`config.mk`:
```
export PLATFORM = ihp-sg13g2
export DESIGN_NAME = fdt16_ctrl_fsm
export DESIGN_NICKNAME = d
export VERILOG_FILES = /design/src/rtl/fdt16_pkg.sv /design/src/rtl/fdt16_mem_timer.sv /design/src/rtl/fdt16_ctrl_fsm.sv
export SDC_FILE = /design/constraint.sdc
export NUM_CORES = 1
export LEC_CHECK = 0
export ABC_AREA = 0
export BUFFER_PORTS_ARGS = -buffer_cell sg13g2_buf_2
export CORE_MARGIN = 18
export CORE_UTILIZATION = 45
export DETAILED_ROUTE_END_ITERATION = 8
export PLACE_DENSITY = 0.72
export SYNTH_ARGS = -nofsm -noshare
export SYNTH_HDL_FRONTEND = slang
export SYNTH_SLANG_ARGS = --single-unit
export TNS_END_PERCENT = 1
```
`constraint.sdc`:
```
create_clock -name clk -period 2.7 [get_ports clk]
set_input_delay 0.54 -clock clk [delete_from_list [all_inputs] [get_ports clk]]
set_output_delay 0.54 -clock clk [all_outputs]
set_load 0.02 [all_outputs]
```
`src/rtl/fdt16_pkg.sv`:
```
// Shared definitions for the fdt16 core: opcodes, control FSM states, ALU ops and PC sources.
// Used by the control sequencer, the ALU and the datapath.
package fdt16_pkg;

    localparam int unsigned OPC_W = 6;

    localparam logic [OPC_W-1:0] OP_NOP  = 6'h00;
    localparam logic [OPC_W-1:0] OP_HLT  = 6'h01;
    localparam logic [OPC_W-1:0] OP_LDI  = 6'h02;
    localparam logic [OPC_W-1:0] OP_LDA  = 6'h03;
    localparam logic [OPC_W-1:0] OP_STA  = 6'h04;
    localparam logic [OPC_W-1:0] OP_ADD  = 6'h05;
    localparam logic [OPC_W-1:0] OP_SUB  = 6'h06;
    localparam logic [OPC_W-1:0] OP_ANDI = 6'h07;
    localparam logic [OPC_W-1:0] OP_ORI  = 6'h08;
    localparam logic [OPC_W-1:0] OP_ADDI = 6'h09;
    localparam logic [OPC_W-1:0] OP_BRZ  = 6'h0A;
    localparam logic [OPC_W-1:0] OP_JMP  = 6'h0B;

    typedef enum logic [2:0] {
        ST_FETCH  = 3'd0,
        ST_DECODE = 3'd1,
        ST_EXEC   = 3'd2,
        ST_MEM    = 3'd3,
        ST_WB     = 3'd4,
        ST_HALT   = 3'd5
    } state_e;

    localparam logic [2:0] ALU_ADD    = 3'd0;
    localparam logic [2:0] ALU_SUB    = 3'd1;
    localparam logic [2:0] ALU_AND    = 3'd2;
    localparam logic [2:0] ALU_OR     = 3'd3;
    localparam logic [2:0] ALU_PASS_B = 3'd4;

    localparam logic [1:0] PC_SRC_INC = 2'd0;
    localparam logic [1:0] PC_SRC_REL = 2'd1;
    localparam logic [1:0] PC_SRC_IMM = 2'd2;

    function automatic logic opc_is_legal(input logic [OPC_W-1:0] op);
        return op <= OP_JMP;
    endfunction

    // Only the logical-immediate ops treat ir[8:0] as an unsigned mask.
    function automatic logic opc_zext(input logic [OPC_W-1:0] op);
        return (op == OP_ANDI) || (op == OP_ORI);
    endfunction

    function automatic logic opc_uses_mem(input logic [OPC_W-1:0] op);
        return (op == OP_LDA) || (op == OP_STA) || (op == OP_ADD) || (op == OP_SUB);
    endfunction

endpackage

```
`src/rtl/fdt16_mem_timer.sv`:
```
// Wait-cycle counter for the memory handshake; flags expiry on the last allowed waiting cycle.
module fdt16_mem_timer
    import fdt16_pkg::*;
#(
    parameter int unsigned TIMEOUT = 15
) (
    input  logic clk,
    input  logic rst,
    input  logic en_i,
    input  logic clr_i,
    output logic expired_o
);

    logic [7:0] count_q, count_d;

    always_comb begin
        count_d = count_q;
        if (clr_i) begin
            count_d = '0;
        end else if (en_i) begin
            count_d = count_q + 8'd1;
        end
    end

    // NOTE: state is updated with non-blocking assignments so every register samples pre-edge values.
    always_ff @(posedge clk) begin
        if (rst) begin
            count_q <= '0;
        end else begin
            count_q <= count_d;
        end
    end

    // count_q holds the waits already spent, so this cycle is wait number count_q+1.
    assign expired_o = en_i && (count_q == 8'(TIMEOUT - 1));

endmodule

```
`src/rtl/fdt16_ctrl_fsm.sv`:
```
// Multicycle control sequencer for the fdt16 core: fetch/decode/execute/memory/writeback
// with a bounded memory handshake and sticky illegal-opcode / bus-error halts.
module fdt16_ctrl_fsm
    import fdt16_pkg::*;
#(
    parameter int unsigned OPC_W   = 6,
    parameter int unsigned TIMEOUT = 15
) (
    input  logic        clk,
    input  logic        rst,
    input  logic [15:0] ir,
    input  logic        zero_flag,
    input  logic        mem_ready,
    output logic        mem_req,
    output logic        mem_we,
    output logic        addr_sel,
    output logic        ir_we,
    output logic        pc_we,
    output logic [1:0]  pc_src,
    output logic [2:0]  alu_op,
    output logic        alu_b_sel,
    output logic        ext_zero,
    output logic        acc_we,
    output logic        acc_src,
    output logic        halted,
    output logic        illegal,
    output logic        bus_err
);

    state_e           state_q, state_d;
    logic             illegal_q, illegal_d;
    logic             bus_err_q, bus_err_d;
    logic [OPC_W-1:0] opcode;
    logic             in_wait;
    logic             expired;
    logic             unused_ir_bits;

    assign opcode         = ir[15 -: OPC_W];
    assign unused_ir_bits = ^ir[15-OPC_W:0];
    assign in_wait        = (state_q == ST_FETCH) || (state_q == ST_MEM);

    fdt16_mem_timer #(.TIMEOUT(TIMEOUT)) u_mem_timer (
        .clk       (clk),
        .rst       (rst),
        .en_i      (in_wait && !mem_ready),
        .clr_i     (!in_wait || mem_ready),
        .expired_o (expired)
    );

    always_ff @(posedge clk) begin
        if (rst) begin
            state_q   <= ST_FETCH;
            illegal_q <= 1'b0;
            bus_err_q <= 1'b0;
        end else begin
            state_q   <= state_d;
            illegal_q <= illegal_d;
            bus_err_q <= bus_err_d;
        end
    end

    // NOTE: every combinational output gets a default first so no path can infer a latch.
    always_comb begin
        state_d   = state_q;
        illegal_d = illegal_q;
        bus_err_d = bus_err_q;
        unique case (state_q)
            ST_FETCH: begin
                if (mem_ready) begin
                    state_d = ST_DECODE;
                end else if (expired) begin
                    state_d   = ST_HALT;
                    bus_err_d = 1'b1;
                end
            end
            ST_DECODE: begin
                if (opcode == OP_NOP) begin
                    state_d = ST_FETCH;
                end else if (opcode == OP_HLT) begin
                    state_d = ST_HALT;
                end else if (!opc_is_legal(opcode)) begin
                    state_d   = ST_HALT;
                    illegal_d = 1'b1;
                end else begin
                    state_d = ST_EXEC;
                end
            end
            ST_EXEC:  state_d = opc_uses_mem(opcode) ? ST_MEM : ST_FETCH;
            ST_MEM: begin
                if (mem_ready) begin
                    state_d = (opcode == OP_STA) ? ST_FETCH : ST_WB;
                end else if (expired) begin
                    state_d   = ST_HALT;
                    bus_err_d = 1'b1;
                end
            end
            ST_WB:    state_d = ST_FETCH;
            ST_HALT:  state_d = ST_HALT;
            default:  state_d = ST_FETCH;
        endcase
    end

    always_comb begin
        mem_req   = 1'b0;
        mem_we    = 1'b0;
        addr_sel  = 1'b0;
        ir_we     = 1'b0;
        pc_we     = 1'b0;
        pc_src    = PC_SRC_INC;
        alu_op    = ALU_ADD;
        alu_b_sel = 1'b0;
        ext_zero  = 1'b0;
        acc_we    = 1'b0;
        acc_src   = 1'b0;
        halted    = 1'b0;
        illegal   = 1'b0;
        bus_err   = 1'b0;
        if (!rst) begin
            illegal  = illegal_q;
            bus_err  = bus_err_q;
            halted   = (state_q == ST_HALT);
            ext_zero = (state_q inside {ST_DECODE, ST_EXEC, ST_MEM, ST_WB}) && opc_zext(opcode);
            unique case (state_q)
                ST_FETCH: begin
                    mem_req = 1'b1;
                    ir_we   = mem_ready;
                    pc_we   = mem_ready;
                end
                ST_EXEC: begin
                    unique case (opcode)
                        OP_LDI, OP_ADDI, OP_ANDI, OP_ORI: begin
                            alu_b_sel = 1'b1;
                            acc_we    = 1'b1;
                            alu_op    = (opcode == OP_LDI)  ? ALU_PASS_B :
                                        (opcode == OP_ANDI) ? ALU_AND    :
                                        (opcode == OP_ORI)  ? ALU_OR     : ALU_ADD;
                        end
                        OP_BRZ: begin
                            pc_we  = zero_flag;
                            pc_src = PC_SRC_REL;
                        end
                        OP_JMP: begin
                            pc_we  = 1'b1;
                            pc_src = PC_SRC_REL;
                        end
                        default: ;
                    endcase
                end
                ST_MEM: begin
                    mem_req  = 1'b1;
                    addr_sel = 1'b1;
                    mem_we   = (opcode == OP_STA);
                end
                ST_WB: begin
                    acc_we  = 1'b1;
                    acc_src = (opcode == OP_LDA);
                    alu_op  = (opcode == OP_SUB) ? ALU_SUB : ALU_ADD;
                end
                default: ;
            endcase
        end
    end

endmodule
```
==> out/metrics.yaml, run 1 <==
status:
  status: "complete, no violations"
place:
  dp_hpwl_um: 2910
  io_buffers: 25
  gp_congestion: 0.452
  post_dp_cell_area_um2: 2050
clock_tree:
  cts.clk_slew.worst_paths_ps: 80
  cts_setup_buffers: 0
  cts_htree_levels: 1
  cts_buffers: 3
  cts_tree: "done"
  clk_latency_ps: 170
  clockRootBuffer: "buf_2"
  clockBufferDepth: 2
  cts_resized: 0
  cts.sinks: 13
  hold_buffers: 0
route:
  wl_per_cell_um: 20.4
  vias_per_cell: 5.57
  drtIter0Drc: 52
  drcViolationCount: 0
  routed_wl_um: 3450
  vias: 942
  final_antenna_net_count: 0
  drtPass1Iterations: 4
timing:
  max_clock_freq_mhz: 506
  fin_skew_ps: 5.31
  tns_ps: 0
  whs_ps: 293
  min_period_ps: 1970
  drv_fanout: 0
  maxSlewViolCount: 0
  fin_crit_sh_pct: 73.1
  finalHoldViolCount: 0
  report.final.setup_viol: 0
  rsz0062_at_grt: "false"
  tightest_slew_ps: 231
  maxSlewHeadroom_pct: 90.8
setup_path:
  setup.worst_path.start_class: "primary input"
  worstSetupPathType: "primary input to primary output"
  critPathSlowestCell: "or4_1"
  r2r_cells: 5
  path_common_cell: "buf_2"
  crit_fanout: 7
  cp-end-kind: "primary output"
  crit_required_ps: 2160
  arrival_ps: 1430
  max_stage_delay_ps: 190
  cp_cell_sequence: "buf_2 > buf_1 > nor2b_2 > a22oi_1 > or4_1 > nor3_1 > buf_2"
floorplanning:
  die_w_um: 99.1
  die_h_um: 99.1
  tap_cells: 0
  rows: 16
  ios: 37
  core_region_area_um2: 3770
  initial_core_util_pct: 47.5
  dieArea_um2: 9820
final_layout:
  antenna_cells: 0
  syn_to_final_growth_pct: 16.2
  final_core_util_pct: 55.1
  layout.nets: 190
  drive_above_1_share_pct: 18.9
  fin_area_um2: 2080
synthesis:
  syn_area_per_cell_um2: 14.0
  synth_top_area_share_pct: 35.6
  ys_top_cells_by_count: "23 x nor2_1, 13 x dfrbpq_1, 9 x nand2_1, 7 x nor2b_1"
  ys_ff_latch: 13
  synth.area.top_cells: "dfrbpq_1 36%, nor2_1 9.3%, xor2_1 4.9%"
  yosys.area.top_type: "dfrbpq_1"
  syn_inst: 128
  synth_cell_type_count: 32
  synth_warnings: 1
  syn_area_um2: 1790
  synth_ff_type: "dfrbpq_1"
  ys_seq_area_share_pct: 35.6
  yosysMostFrequentCell: "nor2_1"
min_path:
  hp-class: "register to register"
  hold_depth: 2
global_route:
  first_global_vias: 966
  grt.total_usage_pct: 5.08
  grt_remaining_overflow: 0
  grt_max_degree: 9
  grt_pass1_wl_um: 5520
  antenna_found_initial: 0
pwr:
  ir_worst_vdd_mv: 2.20
  powerDensity_nw_per_um2: 185
  p_leak_nw: 110
flow_run:
  maxCapViolations: 0
## worst max-delay path: cells and delay by family
family          cells  cell delay, ps
compound gates      1              70
buf+inv             3             360
simple gates        3             470
## per-layer routing
layer   routed length, um  up-vias  share of wire, %  GRT usage (%)
Metal5                  0        -                 0              0
Metal4                 44        0               1.3              0
Metal3               1380       12                40           7.59
Metal2               2020      412                59           13.5
Metal1                  -      518                 -              -
## cell type report
| class | instances | area [um^2] |
|---|---|---|
| multi-input cells | 103 | 1020 |
| repair buffers | 30 | 263 |
| inverters | 5 | 27.2 |
| fillers | 236 | 1690 |
| tie cells | 14 | 102 |
| clock buffers | 3 | 27.2 |
| clock inverters | 1 | 5.44 |
| flip-flops and latches | 13 | 637 |
## sequential cells by signal, indices dropped and copies added (netlist names)
name,flops
u_mem_timer.count_q,8
state_q,3
bus_err_q,1
illegal_q,1
## worst paths after layout
kind | start | endpoint | slack [ps]
worst min register to register | illegal_q | illegal_q | 290
worst max-delay path | ir[12] | alu_op[1] | 730
worst max register to register | state_q[0] | bus_err_q | 1640
worst min-delay path | illegal_q | illegal_q | 290
## power breakdown
| group | switching [W] | internal (W) | total [W] |
|---|---|---|---|
| registers | 0.00000411 | 0.000264 | 0.000269 |
| clock network | 0.0000375 | 0.0000234 | 0.0000610 |
| logic | 0.0000336 | 0.0000221 | 0.0000557 |
| total | 0.0000752 | 0.000310 | 0.000385 |
## kinds of logic (layout without fill, tap and decap cells)
kind of cell / after synthesis / in the layout / share of synthesized area [%]
compound gates: 20 / 20 / 11.8
xor+xnor: 10 / 10 / 8.11
buf+inv: 10 / 39 / 6.69
flops: 13 / 13 / 35.6
other cells: 2 / 14 / 0.811
simple gates: 73 / 73 / 37.0
## through the flow
step                instances  power, W  worst slack, ps
global placement          165  0.000328              757
CTS                       169  0.000387              733
floorplan                 140  0.000315              960
detailed placement        165  0.000329              733
finish                    169  0.000385              725
global route              169  0.000399              654
## placed cells by master, fill, tap and decap left out
master,netlist,final
buf_2,0,28
nor2_1,23,23
dfrbpq_1,13,13
tiehi,1,13
nand2_1,9,9
nor2b_1,7,7
inv_1,5,6
a21oi_1,6,6
xor2_1,6,6
nand2b_1,5,5
nand3_1,5,5
o21ai_1,5,5
buf_1,1,5
a22oi_1,4,4
nor3_1,4,4
or2_1,4,4
xnor2_1,4,4
nor4_1,3,3
and4_1,3,3
nand4_1,3,3
a21o_1,2,2
a221oi_1,2,2
nor2b_2,1,1
and2_1,1,1
or4_1,1,1
and3_1,1,1
nor2_2,1,1
a21oi_2,1,1
nor4_2,1,1
or3_1,1,1
tielo,1,1
(Power assumes the default switching activity.)
==> run 2, diff against run 1 <==
Settings changed: PLACE_DENSITY 0.72 to 0.75.
Clock period 2.7 ns to 1.7 ns, I/O delays scaled along.
==> run 2 against run 1 <==
Against the previous run:
- die area stayed put
- clock skew hardly changed
- global-route usage is 0.21 points higher
- combinational power is 62% higher
- power is 59% higher
- critical path type is now register to primary output
- largest power group unchanged
==> out/metrics.yaml, run 2 (same netlist as run 1, synthesis figures left out) <==
global_route:
  grt_max_degree: 9
  grt_remaining_overflow: 0
  grt.total_usage_pct: 5.29
  first_global_vias: 956
  grt_pass1_wl_um: 5750
  antenna_found_initial: 0
route:
  vias: 994
  wl_metal2_um: 2000
  metal4_length_um: 153
  vias_per_cell: 5.88
  route.metal3.wl_um: 1380
  drtPass1Iterations: 4
  drtIter0Drc: 66
  wl_per_cell_um: 20.9
  drcViolationCount: 0
  final_antenna_net_count: 0
  routed_wl_um: 3530
place:
  dp_hpwl_um: 2920
  io_buffers: 25
  place_inst: 165
  gp_congestion: 0.451
clock_tree:
  hold_buffers: 0
  cts_tree: "done"
  cts.sinks: 13
  cts_setup_buffers: 0
  clockBufferDepth: 2
  cts.clk_slew.worst_paths_ps: 70
  cts_resized: 0
  cts_buffers: 3
  clk_latency_ps: 170
  clockRootBuffer: "buf_2"
  cts_htree_levels: 1
final_layout:
  drive_above_1_share_pct: 18.9
  regMostFlops: "u_mem_timer.count_q"
  antenna_cells: 0
  reg_top3: "u_mem_timer.count_q (8), state_q (3)"
  largest_reg_flops: 8
  final_cells: 169
  fillers: 226
  final_common_cell: "buf_2"
  layout_common_cells: "28 x buf_2, 23 x nor2_1, 13 x dfrbpq_1, 13 x tiehi, 9 x nand2_1"
  syn_to_final_growth_pct: 16.2
  layout.nets: 190
setup_path:
  crit_required_ps: 1360
  endpoint: "alu_op[0]"
  worstSetupPathType: "register to primary output"
  reg2reg_from: "state_q[2]"
  r2r_cells: 5
  cp-end-kind: "primary output"
  crit_fanout: 7
  ff2ff_setup_slack_ps: 650
  setup.worst_path.start_class: "register"
  r2r-end: "state_q[0]"
  cp-startpoint: "state_q[0]"
  arrival_ps: 1150
timing:
  maxSlewHeadroom_pct: 89.6
  tns_ps: 0
  report.final.setup_viol: 0
  maxSlewViolCount: 0
  drv_fanout: 0
  finalHoldViolCount: 0
  tightest_slew_ps: 260
  fin_skew_ps: 5.60
  rsz0062_at_grt: "false"
  min_period_ps: 1490
  max_clock_freq_mhz: 671
  fin_crit_sh_pct: 87.7
floorplanning:
  die_h_um: 99.1
  initial_core_util_pct: 47.5
  ios: 37
  die_w_um: 99.1
  core_region_area_um2: 3770
  tap_cells: 0
  rows: 16
  dieArea_um2: 9820
pwr:
  fin_total_pwr_w: 0.000614
  p_leak_nw: 112
  powerDensity_nw_per_um2: 295
  ir_worst_vdd_mv: 2.95
flow_run:
  maxCapViolations: 0
min_path:
  hp-class: "register to register"
status:
  status: "complete, no violations"
run 2: cell counts in the layout (fill, tap and decap cells not counted):
Identical to the previous run, type by type.
run 2: per-stage QoR:
step / hold slack (ps) / util (%) / worst slack (ps) / cell area [um^2]
2_1_floorplan: 258 / - / 360 / 1880
3_3_place_gp: 270 / 54.3 / 289 / 2050
3_5_place_dp: 279 / 54.3 / 248 / 2050
4_1_cts: 301 / 55.1 / 202 / 2080
5_1_grt: 318 / 55.1 / 85.3 / 2080
6_report: 297 / 55.1 / 209 / 2080
run 2: how the worst min path moves through the flow:
| stage | from | end | slack (ps) | cells past startpoint |
|---|---|---|---|---|
| floorplan | illegal_q | illegal_q | 260 | 2 |
| global placement | illegal_q | illegal_q | 270 | 2 |
| detailed placement | illegal_q | illegal_q | 280 | 2 |
| CTS | illegal_q | illegal_q | 300 | 2 |
| global route | illegal_q | illegal_q | 320 | 2 |
| finish | illegal_q | illegal_q | 300 | 2 |
run 2: worst max-delay path: stages, from the launching register on:
cell and delay [ps]:
dfrbpq_1 240, nor2_1 220, and3_1 180, a22oi_1 70, nor4_1 140, buf_2 140
run 2: area by class of cell:
cell class	count	area (um^2)	share of cell area [%]
Tie cell	14	102	4.88
Clock inverter	1	5.44	0.262
Sequential cell	13	637	30.6
Multi-Input combinational cell	103	1020	49.0
Clock buffer	3	27.2	1.31
Inverter	5	27.2	1.31
Timing Repair Buffer	30	263	12.6
run 2: power breakdown:
part | internal [W] | total [W] | switching (W)
combinational | 0.0000352 | 0.0000904 | 0.0000552
clock | 0.0000372 | 0.0000972 | 0.0000599
sequential | 0.000420 | 0.000426 | 0.00000634
run 2: metal layers:
metal,part of all wire (%),up-vias,GRT usage [%]
Metal3,39,37,7.32
Metal4,4.3,0,0
Metal5,0,-,0
Metal2,56,444,14.8
Metal1,-,513,-
==> run 3, diff against run 2 <==
Settings changed: CORE_AREA from default to 18 18 81 84, CORE_MARGIN 18 to default, CORE_UTILIZATION 45 to default, DIE_AREA from default to 0 0 99 102, PLACE_DENSITY 0.75 to 0.76, SETUP_SLACK_MARGIN from default to 0.02.
==> run 3 against run 2 <==
Against the previous run:
- largest cell class unchanged
- maximum frequency rose by 0.18%
- routed wire length decreased by 0.48%
- clock-buffer cell count is the same
- hold slack worse by 2.1 ps
==> out/metrics.yaml, run 3 (same netlist as run 1, synthesis figures left out) <==
clock_tree:
  cts_htree_levels: 1
  hold_buffers: 0
  clockRootBuffer: "buf_2"
  cts.sinks: 13
  cts_resized: 0
  clk_latency_ps: 170
  cts_buffers: 3
  cts_tree: "done"
  clockBufferDepth: 2
  cts_setup_buffers: 0
  cts.clk_slew.worst_paths_ps: 70
route:
  wl_per_cell_um: 20.8
  final_antenna_net_count: 0
  drtPass1Iterations: 4
  routed_wl_um: 3520
  drcViolationCount: 0
  vias_per_cell: 5.84
  wl_metal2_um: 2020
  drtIter0Drc: 71
  metal4_length_um: 162
  route.metal3.wl_um: 1340
  vias: 987
  maxUsedRoutingLayer: "Metal4"
setup_path:
  arrival_ps: 1150
  crit_required_ps: 1360
  reg2reg_from: "state_q[0]"
  cp-end-kind: "primary output"
  cp-startpoint: "state_q[0]"
  crit_fanout: 7
  worstSetupPathType: "register to primary output"
  setup.worst_path.start_class: "register"
global_route:
  first_global_vias: 962
  grt_pass1_wl_um: 5810
  grt_remaining_overflow: 0
  antenna_found_initial: 0
  grt.total_usage_pct: 5.11
  grt_max_degree: 9
floorplanning:
  core_region_area_um2: 4010
  die_w_um: 99
  ios: 37
  die_h_um: 102
  tap_cells: 0
  rows: 17
  initial_core_util_pct: 44.7
  dieArea_um2: 10100
timing:
  max_clock_freq_mhz: 672
  drv_fanout: 0
  fin_crit_sh_pct: 87.6
  tns_ps: 0
  finalHoldViolCount: 0
  maxSlewViolCount: 0
  tightest_slew_ps: 259
  report.final.setup_viol: 0
  rsz0062_at_grt: "false"
  finalWorstSetupSlack_ps: 211
  maxSlewHeadroom_pct: 89.7
  fin_skew_ps: 0.431
  min_period_ps: 1490
pwr:
  clkPwrFrac_pct: 16.0
  sw_frac_of_total_pct: 19.8
  switchingPower_w: 0.000122
  powerDensity_nw_per_um2: 295
  pwr-share-comb_pct: 14.5
  p_leak_nw: 124
  pwr-share-seq_pct: 69.5
  p_int_w: 0.000492
  ir_worst_vdd_mv: 1.80
place:
  place_ws_ps: 228
  gp_congestion: 0.440
  dp_hpwl_um: 2920
  io_buffers: 25
final_layout:
  register_area_um2: 637
  antenna_cells: 0
  largest_reg_flops: 8
  drive_above_1_share_pct: 18.9
  layout.nets: 190
  reg_top3: "u_mem_timer.count_q (8), state_q (3)"
  multiInputGateArea_um2: 1020
  layout_common_cells: "28 x buf_2, 23 x nor2_1, 13 x dfrbpq_1, 13 x tiehi, 9 x nand2_1"
  final_common_cell: "buf_2"
  regMostFlops: "u_mem_timer.count_q"
  syn_to_final_growth_pct: 16.2
  fillers: 257
flow_run:
  maxCapViolations: 0
min_path:
  hp-start: "illegal_q"
  hp-class: "register to register"
status:
  status: "complete, no violations"
## run 3: cell counts in the layout (fill, tap and decap cells not counted)
Identical to the previous run, type by type.
## run 3: layout make-up
type,instances,area share (%)
flip-flops and latches,13,30.6
clock inverters,1,0.262
tie cells,14,4.88
clock buffers,3,1.31
repair buffers,30,12.6
inverters,5,1.31
multi-input cells,103,49.0
## run 3: worst paths after layout
check	end	slack [ps]	cells past startpoint
setup / recovery	pc_we	210	5
hold / removal	illegal_q	300	2
setup reg to reg	bus_err_q	640	5
hold reg to reg	illegal_q	300	2
## run 3: stage by stage
| step | area [um^2] | power (W) | std cells | util (%) | hold WS, ps |
|---|---|---|---|---|---|
| floorplan | 1880 | 0.000500 | 140 | - | 258 |
| global placement | 2050 | 0.000521 | 165 | 51.1 | 271 |
| detailed placement | 2050 | 0.000523 | 165 | 51.1 | 284 |
| CTS | 2080 | 0.000618 | 169 | 51.9 | 305 |
| global route | 2080 | 0.000642 | 169 | 51.9 | 327 |
| finish | 2080 | 0.000614 | 169 | 51.9 | 295 |
## run 3: worst max-delay path, stage by stage (launching register included)
cell	delay (ps)
dfrbpq_1	240
nand2b_1	170
nor2_2	140
nand4_1	170
o21ai_1	120
buf_2	120
## run 3: layer usage
metal   track usage (%)  vias to the layer above
Metal5                0                        -
Metal4            0.141                        0
Metal3             6.84                       32
Metal2             14.2                      435
Metal1                -                      520
## run 3: power groups by stage
stage / Sequential (W) / Combinational, W / Clock, W
finish: 0.000427 / 0.0000891 / 0.0000983
CTS: 0.000426 / 0.0000887 / 0.000103
floorplan: 0.000433 / 0.0000670 / 0
global route: 0.000426 / 0.0000997 / 0.000116
detailed placement: 0.000435 / 0.0000879 / 0
global placement: 0.000435 / 0.0000860 / 0
